`src/rtl/imem_loader.sv`:
```
// Boot-time instruction-memory loader: assembles little-endian words from a byte stream and
// writes them from BASE_ADDR upward. Define IMEM_LOADER_CHECKSUM_EN for the trailing-checksum check.
module imem_loader #(
    parameter int unsigned ADDR_WIDTH = 32,
    parameter int unsigned MEM_DEPTH  = 64,
    parameter int unsigned BASE_ADDR  = 0
) (
    input  logic                  clk,
    input  logic                  reset,
    input  logic                  start,
    input  logic [7:0]            load_len,
    input  logic [7:0]            byte_data,
    input  logic                  byte_valid,
    output logic                  byte_ready,
    output logic                  mem_we,
    output logic [ADDR_WIDTH-1:0] mem_addr,
    output logic [31:0]           mem_wdata,
    output logic                  cpu_hold,
    output logic                  busy,
    output logic                  done,
    output logic                  err
);
    typedef enum logic [1:0] {IDLE, LOAD, WRITE, DONE} state_t;

    localparam int unsigned           AW1       = ADDR_WIDTH + 1;
    localparam logic [ADDR_WIDTH-1:0] BASE      = ADDR_WIDTH'(BASE_ADDR);
    localparam logic [AW1-1:0]        LAST_BYTE = AW1'(MEM_DEPTH - 1);

`ifdef IMEM_LOADER_CHECKSUM_EN
    localparam bit CSUM_EN = 1'b1;
`else
    localparam bit CSUM_EN = 1'b0;
`endif

    state_t     state, state_nxt;
    logic [1:0] byte_cnt;
    logic [7:0] word_cnt;
    logic [7:0] len;
    logic       fire;
    logic       last_byte;
    logic       last_word;
    logic       addr_ovf;
    logic       in_csum;

    assign fire      = byte_ready && byte_valid;
    assign last_byte = fire && (byte_cnt == 2'd3);
    assign last_word = ({1'b0, word_cnt} + 9'd1) == {1'b0, len};
    // Widened by one bit so the end-of-word address cannot wrap past the bound.
    assign addr_ovf  = ({1'b0, mem_addr} + AW1'(3)) > LAST_BYTE;

`ifdef IMEM_LOADER_CHECKSUM_EN
    logic        csum_phase;
    logic [31:0] csum_sum;
    logic [23:0] csum_exp;
    logic        csum_ok;

    assign in_csum = csum_phase;
    // The fourth checksum byte is compared live as it arrives.
    assign csum_ok = (csum_sum == {byte_data, csum_exp});

    always_ff @(posedge clk or negedge reset) begin
        if (!reset) begin
            csum_phase <= 1'b0;
            csum_sum   <= '0;
            csum_exp   <= '0;
        end else if (state == IDLE && start) begin
            csum_phase <= (load_len == 8'd0);
            csum_sum   <= '0;
        end else if (state == WRITE && !addr_ovf) begin
            csum_sum <= csum_sum + mem_wdata;
            if (last_word) csum_phase <= 1'b1;
        end else if (state == LOAD && fire && csum_phase) begin
            case (byte_cnt)
                2'd0:    csum_exp[7:0]   <= byte_data;
                2'd1:    csum_exp[15:8]  <= byte_data;
                2'd2:    csum_exp[23:16] <= byte_data;
                default: ;
            endcase
        end else if (state == DONE) begin
            csum_phase <= 1'b0;
        end
    end
`else
    assign in_csum = 1'b0;
`endif

    always_ff @(posedge clk or negedge reset) begin
        if (!reset) state <= IDLE;
        else        state <= state_nxt;
    end

    always_comb begin
        state_nxt = state;
        unique case (state)
            IDLE: if (start) state_nxt = (load_len == 8'd0 && !CSUM_EN) ? DONE : LOAD;
            LOAD: if (last_byte) state_nxt = in_csum ? DONE : WRITE;
            WRITE: begin
                if (addr_ovf)       state_nxt = DONE;
                else if (last_word) state_nxt = CSUM_EN ? LOAD : DONE;
                else                state_nxt = LOAD;
            end
            DONE:    state_nxt = IDLE;
            default: state_nxt = IDLE;
        endcase
    end

    always_comb begin
        byte_ready = (state == LOAD);
        mem_we     = (state == WRITE) && !addr_ovf;
        busy       = (state == LOAD) || (state == WRITE);
        cpu_hold   = (state == LOAD) || (state == WRITE);
    end

    always_ff @(posedge clk or negedge reset) begin
        if (!reset) begin
            mem_addr  <= BASE;
            mem_wdata <= '0;
            byte_cnt  <= '0;
            word_cnt  <= '0;
            len       <= '0;
            done      <= 1'b0;
            err       <= 1'b0;
        end else begin
            case (state)
                IDLE: if (start) begin
                    len      <= load_len;
                    mem_addr <= BASE;
                    byte_cnt <= '0;
                    word_cnt <= '0;
                    err      <= 1'b0;
                    done     <= (load_len == 8'd0) && !CSUM_EN;
                end
                LOAD: if (fire) begin
                    byte_cnt <= byte_cnt + 2'd1;
                    if (!in_csum) begin
                        case (byte_cnt)
                            2'd0:    mem_wdata[7:0]   <= byte_data;
                            2'd1:    mem_wdata[15:8]  <= byte_data;
                            2'd2:    mem_wdata[23:16] <= byte_data;
                            default: mem_wdata[31:24] <= byte_data;
                        endcase
                    end
`ifdef IMEM_LOADER_CHECKSUM_EN
                    if (last_byte && in_csum) begin
                        done <= csum_ok;
                        err  <= !csum_ok;
                    end
`endif
                end
                WRITE: begin
                    if (addr_ovf) begin
                        err <= 1'b1;
                    end else begin
                        word_cnt <= word_cnt + 8'd1;
                        if (last_word) done <= !CSUM_EN;
                        else           mem_addr <= mem_addr + ADDR_WIDTH'(4);
                    end
                end
                default: ;
            endcase
        end
    end
endmodule

```
`config.mk`:
```
export PLATFORM = ihp-sg13g2
export DESIGN_NAME = imem_loader
export DESIGN_NICKNAME = d
export VERILOG_FILES = /design/src/rtl/imem_loader.sv
export SDC_FILE = /design/constraint.sdc
export NUM_CORES = 1
export LEC_CHECK = 0
export BUFFER_PORTS_ARGS = -buffer_cell sg13g2_buf_4
export CORE_UTILIZATION = 49
export DETAILED_ROUTE_END_ITERATION = 10
export PLACE_DENSITY_LB_ADDON = 0.12
export RECOVER_POWER = 100
export SYNTH_ARGS = -nofsm -noshare
export SYNTH_HDL_FRONTEND = slang
export SYNTH_SLANG_ARGS = --single-unit
```
`constraint.sdc`:
```
create_clock -name clk -period 1.3 [get_ports clk]
set_input_delay 0.26 -clock clk [delete_from_list [all_inputs] [get_ports clk]]
set_output_delay 0.26 -clock clk [all_outputs]
set_load 0.005 [all_outputs]
```
Word-level counts from Yosys, hierarchy flattened
Cells that the tools add are included.
{ "word_totals": {"inputBits": 20, "reg_bits": 86, "wordCells": 77, "mem_bits_ro": 0, "out_inout_bits": 70, "latchBits": 0, "n_memories": 0, "ramBits": 0} }
{ "op_classes": {"bitwise": 1, "n_eq_ne": 14, "n_mux": 23, "addsub": 5, "multipliers": 0, "order_cmp": 1, "n_reduce_logical": 22, "shifts": 0, "div_mod_pow": 0} }
{ "op_table": {"columns": ["cell", "count"], "rows": [
  ["2-to-1 mux 32 bit", 3],
  ["case mux 32 bit (2 select lines)", 1],
  ["adder 32 x 2 -> 33 bit (second input constant)", 1],
  ["greater-than comparator 33 x 6 -> 1 bit (second input constant)", 1],
  ["adder 32 x 3 -> 32 bit (second input constant)", 1],
  ["AND reduction 3 bit", 7],
  ["2-to-1 mux 8 bit", 2],
  ["case mux 8 bit (2 select lines)", 1],
  ["2-to-1 mux 2 bit", 7],
  ["inequality test 2 bit (second input constant)", 5],
  ["adder 8 x 1 -> 9 bit (second input constant)", 1],
  ["equality test 9 x 8 -> 1 bit", 1],
  ["adder 8 x 1 -> 8 bit (second input constant)", 1],
  ["equality test 2 bit (second input constant)", 4],
  ["zero test 8 bit", 1],
  ["case mux 2 bit (4 select lines)", 1],
  ["AND reduction 4 bit", 2],
  ["2-to-1 mux 1 bit", 5],
  ["equality test 2 x 1 -> 1 bit (second input constant)", 2],
  ["zero test 2 bit", 2],
  ["inequality test 2 x 1 -> 1 bit (second input constant)", 2],
  ["case mux 1 bit (2 select lines)", 2],
  ["case mux 2 bit (2 select lines)", 1],
  ["AND reduction 2 bit", 2],
  ["7 further kinds", 10]
]} }

Depth between registers and ports, before layout
Gate-level depths: netlist of the first run.
{ "depth": {"ltp_word": 5, "depth_mapped": 9, "mapped_depth_nobuf": 7} }

Worst setup path after synthesis of the first run
Ideal clock, no wire load.
{ "synth_path": {"path_type": "register -> register", "startpoint": "reg word_cnt[0]", "endpoint": "reg mem_addr[28]", "t_arrival_ns": 1.324, "stages_incl_launch_ff": 10, "synth_period_minus_slack_ns": 1.440, "setup_slack_ns": -0.140, "path_cell_list": "dfrbpq_1 and3_1 buf_8 nand3_1 mux2_1 or4_1 o21ai_1 buf_4 buf_8 and2_1"} }
{ "synth_via": {"elab_chain_cells": 4} }
{ "synth_lines": {"columns": ["item", "line", "text"], "rows": [
  ["start, declared", "37", "logic [7:0] word_cnt;"],
  ["start signal, assigned", "154", "word_cnt <= word_cnt + 8'd1;"],
  ["adder 8 x 1 -> 9 bit", "47", "assign last_word = ({1'b0, word_cnt} + 9'd1) == {1'b0, len};"],
  ["equality test 9 x 8 -> 1 bit", "47", null],
  ["inequality test 2 bit (no line)", null, null],
  ["AND reduction 4 bit (no line)", null, null],
  ["end signal, assigned", "156", "else mem_addr <= mem_addr + ADDR_WIDTH'(4);"],
  ["end, declared", "16", "output logic [ADDR_WIDTH-1:0] mem_addr,"]
]} }
Every way passes these cells.
A chain may end at the register's enable or synchronous reset.

Worst setup path after layout of the first run
{ "layout_path": {"startpoint": "reg mem_addr[9]", "endpoint": "out mem_we"} }
{ "layout_via": {"elab_chain_cells": 4} }
{ "layout_lines": {"columns": ["item", "line", "text"], "rows": [
  ["adder 32 x 2 -> 33 bit", "49", "assign addr_ovf = ({1'b0, mem_addr} + AW1'(3)) > LAST_BYTE;"],
  ["greater-than comparator 33 x 6 -> 1 bit", "49", null],
  ["zero test 1 bit", "109", "mem_we = (state == WRITE) && !addr_ovf;"],
  ["logical AND 1 bit", "109", null],
  ["end, declared", "15", "output logic mem_we,"]
]} }
Every way passes these cells.

==> run summary, run 1 <==
result of the run: complete, but fails checks
violations in the final reports: max-fanout violations, negative setup slack
global-route wire length before repair: 20.95 mm
Worst Setup End Kind: primary output
crit path setup slack, layout: -262.6 ps
Seq pwr share: 55.5%
cell types with the largest area share after synthesis: sg13g2_dfrbpq_1 (62%), sg13g2_mux2_1 (11%), sg13g2_and2_1 (3.7%)
number of nets in the layout: 519
design internal power: 6822 uW
arrival time of data at the critical path endpoint: 1300 ps
most frequent cells in the layout: sg13g2_dfrbpq_1 (76), sg13g2_buf_1 (75), sg13g2_buf_4 (45), sg13g2_dlygate4sd2_1 (44), sg13g2_mux2_1 (40)
Worst Tran Pin Value: 252.5 ps
maximum ir drop on the vdd rail: 13.87 mV
core area: 13170 sq um
clock transition at the register clock pins on the worst setup and hold paths after CTS: 40 ps
# H-tree levels: 4
final count of negative-setup-slack endpoints: 34
top flip-flop cell by instance count after synthesis: sg13g2_dfrbpq_1
later-pin clock latency in the skew report: 330 ps
Horiz. Die Dim: 151.5 um
count of filler cells inserted in the layout: 604
combinational share of power: 25.3%
input/output buffers: 87
worst-path fanout max: 2
critical path class: reg -> out
most common library cell in the layout ignoring fill and taps: sg13g2_dfrbpq_1
unrepaired setup endpoints after global routing: true
area overhead of the layout relative to synthesis: 37.70%
aggregate negative setup slack: -3845 ps
dominant cell type by area after synthesis: sg13g2_dfrbpq_1
top cell type's share of synthesized area: 61.87%
Mapped Area: 6652 sq um
worst setup timing slack at the placement stage: -138.0 ps
fin crit period: 1563 ps
number of synthesis warnings: 1
FP Rows: 30
proportion of synthesized chip area in sequential cells: 61.87%
power density over the cells: 945.9 nW/um^2
proportion of layout cells with a drive suffix above 1: 20.31%
worst r2r path cells: 9
register bit total from synthesis: 84
kind of launch point of the worst setup path: register
grt total ovfl: 0
Pleak: 0.3165 uW
Clk pwr share: 19.3%
Net Sw Power: 1841 uW
vias per std cell: 5.764
net switching fraction of the power: 21.25%
pins over their fanout limit: 1
max-slew violation count: 0
Die Outline Area: 22960 sq um
Final Routed Wirelength: 13.21 mm
DP Cell Count: 472
length of the first detailed-routing pass in iterations: 4
initial antenna violation count: 0
vias in the first global route: 3127
relative slew slack: 89.93%
initial core utilization: 50.50%
clk buf depth: 2
maximum number of pins on one net before global-route repair: 17
Setup Skew: 6.882 ps
sink count of the clock tree: 84
TritonCTS clock tree: done
detailed router's first-iteration violation count: 127
number of diodes added for antenna fixing: 0
I/O pin count: 90
Tap Cells: 0
achievable frequency: 640.0 MHz
class of the tightest hold or removal check: in -> reg
post-detail-place hpwl: 10.31 mm
average wire length per cell after detail routing: 25.80 um
WHS: 97.09 ps
via count: 2951
final count of hold timing violations: 0
portion of the clock cycle consumed by the worst path in the final layout: 120.2%
worst hold path depth: 3
CP Data Required Time: 1040 ps
GRT Resource Usage Total: 7.934%
Final GP Congestion: 0.5187
antenna-violating nets left: 0
count of unique library cells instantiated by Yosys: 30
non-filler cells, final: 512
cell chosen for the clock root: sg13g2_buf_4
number of max-capacitance violations reported: 0
Synth Area per Inst: 21.12 sq um
post-layout power: 8663 uW
post-synthesis instance total: 315
Num CTS Buffers: 17
die height: 151.5 um
Post-route DRC: 0
[sequential cells by signal, summed over array words and instances (netlist names)]
register and count:
mem_wdata 32, mem_addr 30, len 8, word_cnt 8, byte_cnt 2, state 2, done 1, err 1
[Yosys cell counts (8+ instances only)]
cell,number
sg13g2_dfrbpq_1,84
sg13g2_mux2_1,40
sg13g2_and2_1,27
sg13g2_nand2_1,17
sg13g2_o21ai_1,17
sg13g2_nor2_1,16
sg13g2_inv_1,13
sg13g2_nor4_1,13
sg13g2_buf_1,10
sg13g2_a21o_1,9
sg13g2_nand3_1,9
sg13g2_a21oi_1,8
sg13g2_nand2b_1,8
sg13g2_nor3_1,8
[cell type report]
cell class / count / area [sq um] / area share [%]
clock inverter: 12 / 65.32 / 0.7132
tie: 2 / 14.52 / 0.1585
clock buffer: 20 / 413.7 / 4.517
multi-input combinational: 202 / 2390 / 26.09
inverter: 13 / 72.58 / 0.7924
timing repair buffer: 179 / 2074 / 22.64
sequential: 84 / 4130 / 45.09
[cells by family after synthesis]
family,Yosys count,share of synthesized area (%)
and+or+nand+nor,118,16.12
DFF,84,61.87
AOI/OAI and AO/OA,41,6.546
muxes,40,10.91
buffers and inverters,28,3.792
xor gates and xnor gates,3,0.6547
other,1,0.1091
[worst paths after layout]
path	start	end	slack [ps]
worst max register to register	word_cnt[2]	mem_addr[18]	-150
min in group asynchronous	reset	len[6]	240
worst min register to register	mem_addr[20]	mem_addr[20]	290
max in group asynchronous	reset	mem_addr[23]	540
worst max-delay path	mem_addr[9]	mem_we	-260
worst min-delay path	load_len[3]	len[3]	100
[critical path, stage by stage, from the launching register on]
cell and delay, ps:
sg13g2_dfrbpq_2 190, sg13g2_nor4_2 160, sg13g2_nand4_1 210, sg13g2_or3_1 220, sg13g2_inv_2 60, sg13g2_buf_8 80, sg13g2_buf_8 60
[power by group through the flow]
stage	clock [uW]	sequential [uW]	combinational, uW
after CTS	1710	4860	2270
after global routing	1800	4890	2400
after global placement	0	4880	2140
after detailed placement	0	4890	2200
final	1670	4810	2190
after floorplan	0	4820	1020
[per-stage QoR]
stage                     util, %  area (sq um)
after floorplan                 -          6664
after global placement      64.26          8464
after detailed placement    64.26          8464
after CTS                   69.06          9097
after global routing        69.53          9159
final                       69.53          9159
[layer usage]
layer	vias up	routed length, um	track usage, %
Metal5	-	41	0
Metal4	5	348	0.1972
Metal3	42	5420	12.14
Metal2	1363	7399	20.43
Metal1	1541	-	-
[timing repair]
item                       4_1_cts  5_1_grt
resized for setup               16       16
setup endpoints to repair       36       62
setup buffers                    7        3
pin swaps                        8        6
hold buffers                     0        0
(Power assumes the default switching activity.)
==> run 2: changes to the inputs <==
--- a/config.mk
+++ b/config.mk
@@ -6,7 +6,7 @@
 export NUM_CORES = 1
 export LEC_CHECK = 0
 export BUFFER_PORTS_ARGS = -buffer_cell sg13g2_buf_4
-export CORE_UTILIZATION = 49
+export CORE_UTILIZATION = 51
 export DETAILED_ROUTE_END_ITERATION = 10
 export PLACE_DENSITY_LB_ADDON = 0.12
 export RECOVER_POWER = 100
==> constraint.sdc (replaced) <==
create_clock -name clk -period 1.74 [get_ports clk]
set_input_delay 0.348 -clock clk [delete_from_list [all_inputs] [get_ports clk]]
set_output_delay 0.348 -clock clk [all_outputs]
set_load 0.005 [all_outputs]
==> run 2 against run 1 <==
The flow finishes with violations (max-fanout violations); critical path depth stayed put; total power is 28% lower; count of clock-buffer cells in the layout is 3 lower; worst hold slack better by 82 ps; highest routed layer is now Metal4; cell count is 12% lower; sequential power is 25% lower; sequential cell count stayed put; combinational power is 37% lower; worst setup slack better by 370 ps; die area is 3.0% lower; register-to-register slack better by 270 ps.
==> run summary, run 2 (synthesized netlist as in run 1, its figures left out) <==
registers with the most flip-flops: mem_wdata: 32 flops, mem_addr: 30 flops
class of the tightest hold or removal check: in -> reg
Final Core Density: 67.98%
initial core utilization: 53.34%
relative slew slack: 87.27%
aggregate negative setup slack: 0 ps
Pleak: 0.3048 uW
grt total ovfl: 0
antenna-violating nets left: 0
max-slew violation count: 0
via count: 2697
later-pin clock latency in the skew report: 340 ps
CP Data Required Time: 1390 ps
final count of hold timing violations: 0
violations in the final reports: max-fanout violations
Horiz. Die Dim: 149.2 um
Final GP Congestion: 0.4861
maximum number of pins on one net before global-route repair: 17
TritonCTS clock tree: done
Final Routed Wirelength: 12.26 mm
Tap Cells: 0
Post-route DRC: 0
post-layout power: 6207 uW
Setup Skew: 2.372 ps
die height: 149.2 um
input/output buffers: 87
power density over the cells: 732.2 nW/um^2
pins over their fanout limit: 1
length of the first detailed-routing pass in iterations: 4
detailed router's first-iteration violation count: 113
critical path class: reg -> out
average wire length per cell after detail routing: 27.06 um
area overhead of the layout relative to synthesis: 27.44%
arrival time of data at the critical path endpoint: 1280 ps
vias per std cell: 5.954
proportion of layout cells with a drive suffix above 1: 9.713%
worst-path fanout max: 5
core area: 12470 sq um
global-route wire length before repair: 19.21 mm
kind of launch point of the worst setup path: register
portion of the clock cycle consumed by the worst path in the final layout: 93.84%
maximum ir drop on the vdd rail: 8.425 mV
I/O pin count: 90
result of the run: complete, but fails checks
Num CTS Buffers: 17
number of max-capacitance violations reported: 0
Reg with most FFs: mem_wdata
GRT Resource Usage Total: 7.736%
cell chosen for the clock root: sg13g2_buf_4
Worst Tran Pin Value: 319.3 ps
Die Outline Area: 22260 sq um
post-detail-place hpwl: 9.430 mm
number of nets in the layout: 463
clock transition at the register clock pins on the worst setup and hold paths after CTS: 30 ps
initial antenna violation count: 0
most common library cell in the layout ignoring fill and taps: sg13g2_dfrbpq_1
Worst Setup End Kind: primary output
WHS: 179.2 ps
vias in the first global route: 2873
sink count of the clock tree: 84
# H-tree levels: 4
FP Rows: 29
clk buf depth: 2
count of filler cells inserted in the layout: 566
max FFs per register: 32
number of diodes added for antenna fixing: 0
achievable frequency: 612.4 MHz
most frequent cells in the layout: sg13g2_dfrbpq_1 (83), sg13g2_dlygate4sd2_1 (66), sg13g2_mux2_1 (40), sg13g2_buf_1 (36), sg13g2_and2_1 (27)
final count of negative-setup-slack endpoints: 0
fin crit period: 1633 ps
-- run 2: final cells by class --
cell class	count	area, sq um	share of cell area [%]
Clock inverter	12	65.32	0.7705
Timing Repair Buffer	123	1513	17.85
Inverter	13	72.58	0.8562
Multi-Input combinational cell	202	2302	27.16
Clock buffer	17	391.9	4.623
Tie cell	2	14.52	0.1712
Sequential cell	84	4117	48.57
-- run 2: what timing repair did --
item,4_1_cts,5_1_grt
hold buffers,0,0
hold endpoints to repair,0,0
setup buffers,2,3
pin swaps,2,3
endpoints found under the setup margin,1,9
resized for setup,0,6
-- run 2: worst paths after layout --
kind                                    from            to  slack, ps  cells after the start
worst max-delay path            mem_addr[10]        mem_we        110                      6
worst min-delay path             load_len[6]        len[6]        180                      3
worst max register to register   word_cnt[2]  mem_addr[29]        120                      8
worst min register to register  mem_addr[24]  mem_addr[24]        280                      1
max in group asynchronous              reset   mem_addr[7]        860                      3
min in group asynchronous              reset   word_cnt[0]        330                      1
-- run 2: through the flow --
stage,instance area [sq um],instances,setup slack [ps]
CTS,8444,450,15.45
global placement,7972,419,173.3
floorplan,6659,316,299.7
global route,8477,453,-2.481
detailed placement,7972,419,112.4
finish,8477,453,107.2
-- run 2: metal layers --
metal | vias to the layer above | wire length (um) | share of wire, % | track usage (%)
Metal1 | 1424 | - | - | -
Metal2 | 1224 | 6434 | 52 | 19.33
Metal3 | 49 | 5500 | 45 | 12.36
Metal4 | 0 | 323 | 2.6 | 0.02070
Metal5 | - | 0 | 0 | 0
-- run 2: report_power, final --
| part | switching (uW) | internal [uW] | total [uW] |
|---|---|---|---|
| logic | 561 | 826 | 1390 |
| registers | 226 | 3370 | 3600 |
| clock network | 506 | 714 | 1220 |
-- run 2: worst max-delay path, cell delays in order, from the launching register on --
cell and delay [ps]:
sg13g2_dfrbpq_1 200, sg13g2_nor4_2 170, sg13g2_nand4_1 140, sg13g2_buf_1 110, sg13g2_or3_1 160, sg13g2_inv_2 60, sg13g2_buf_4 100
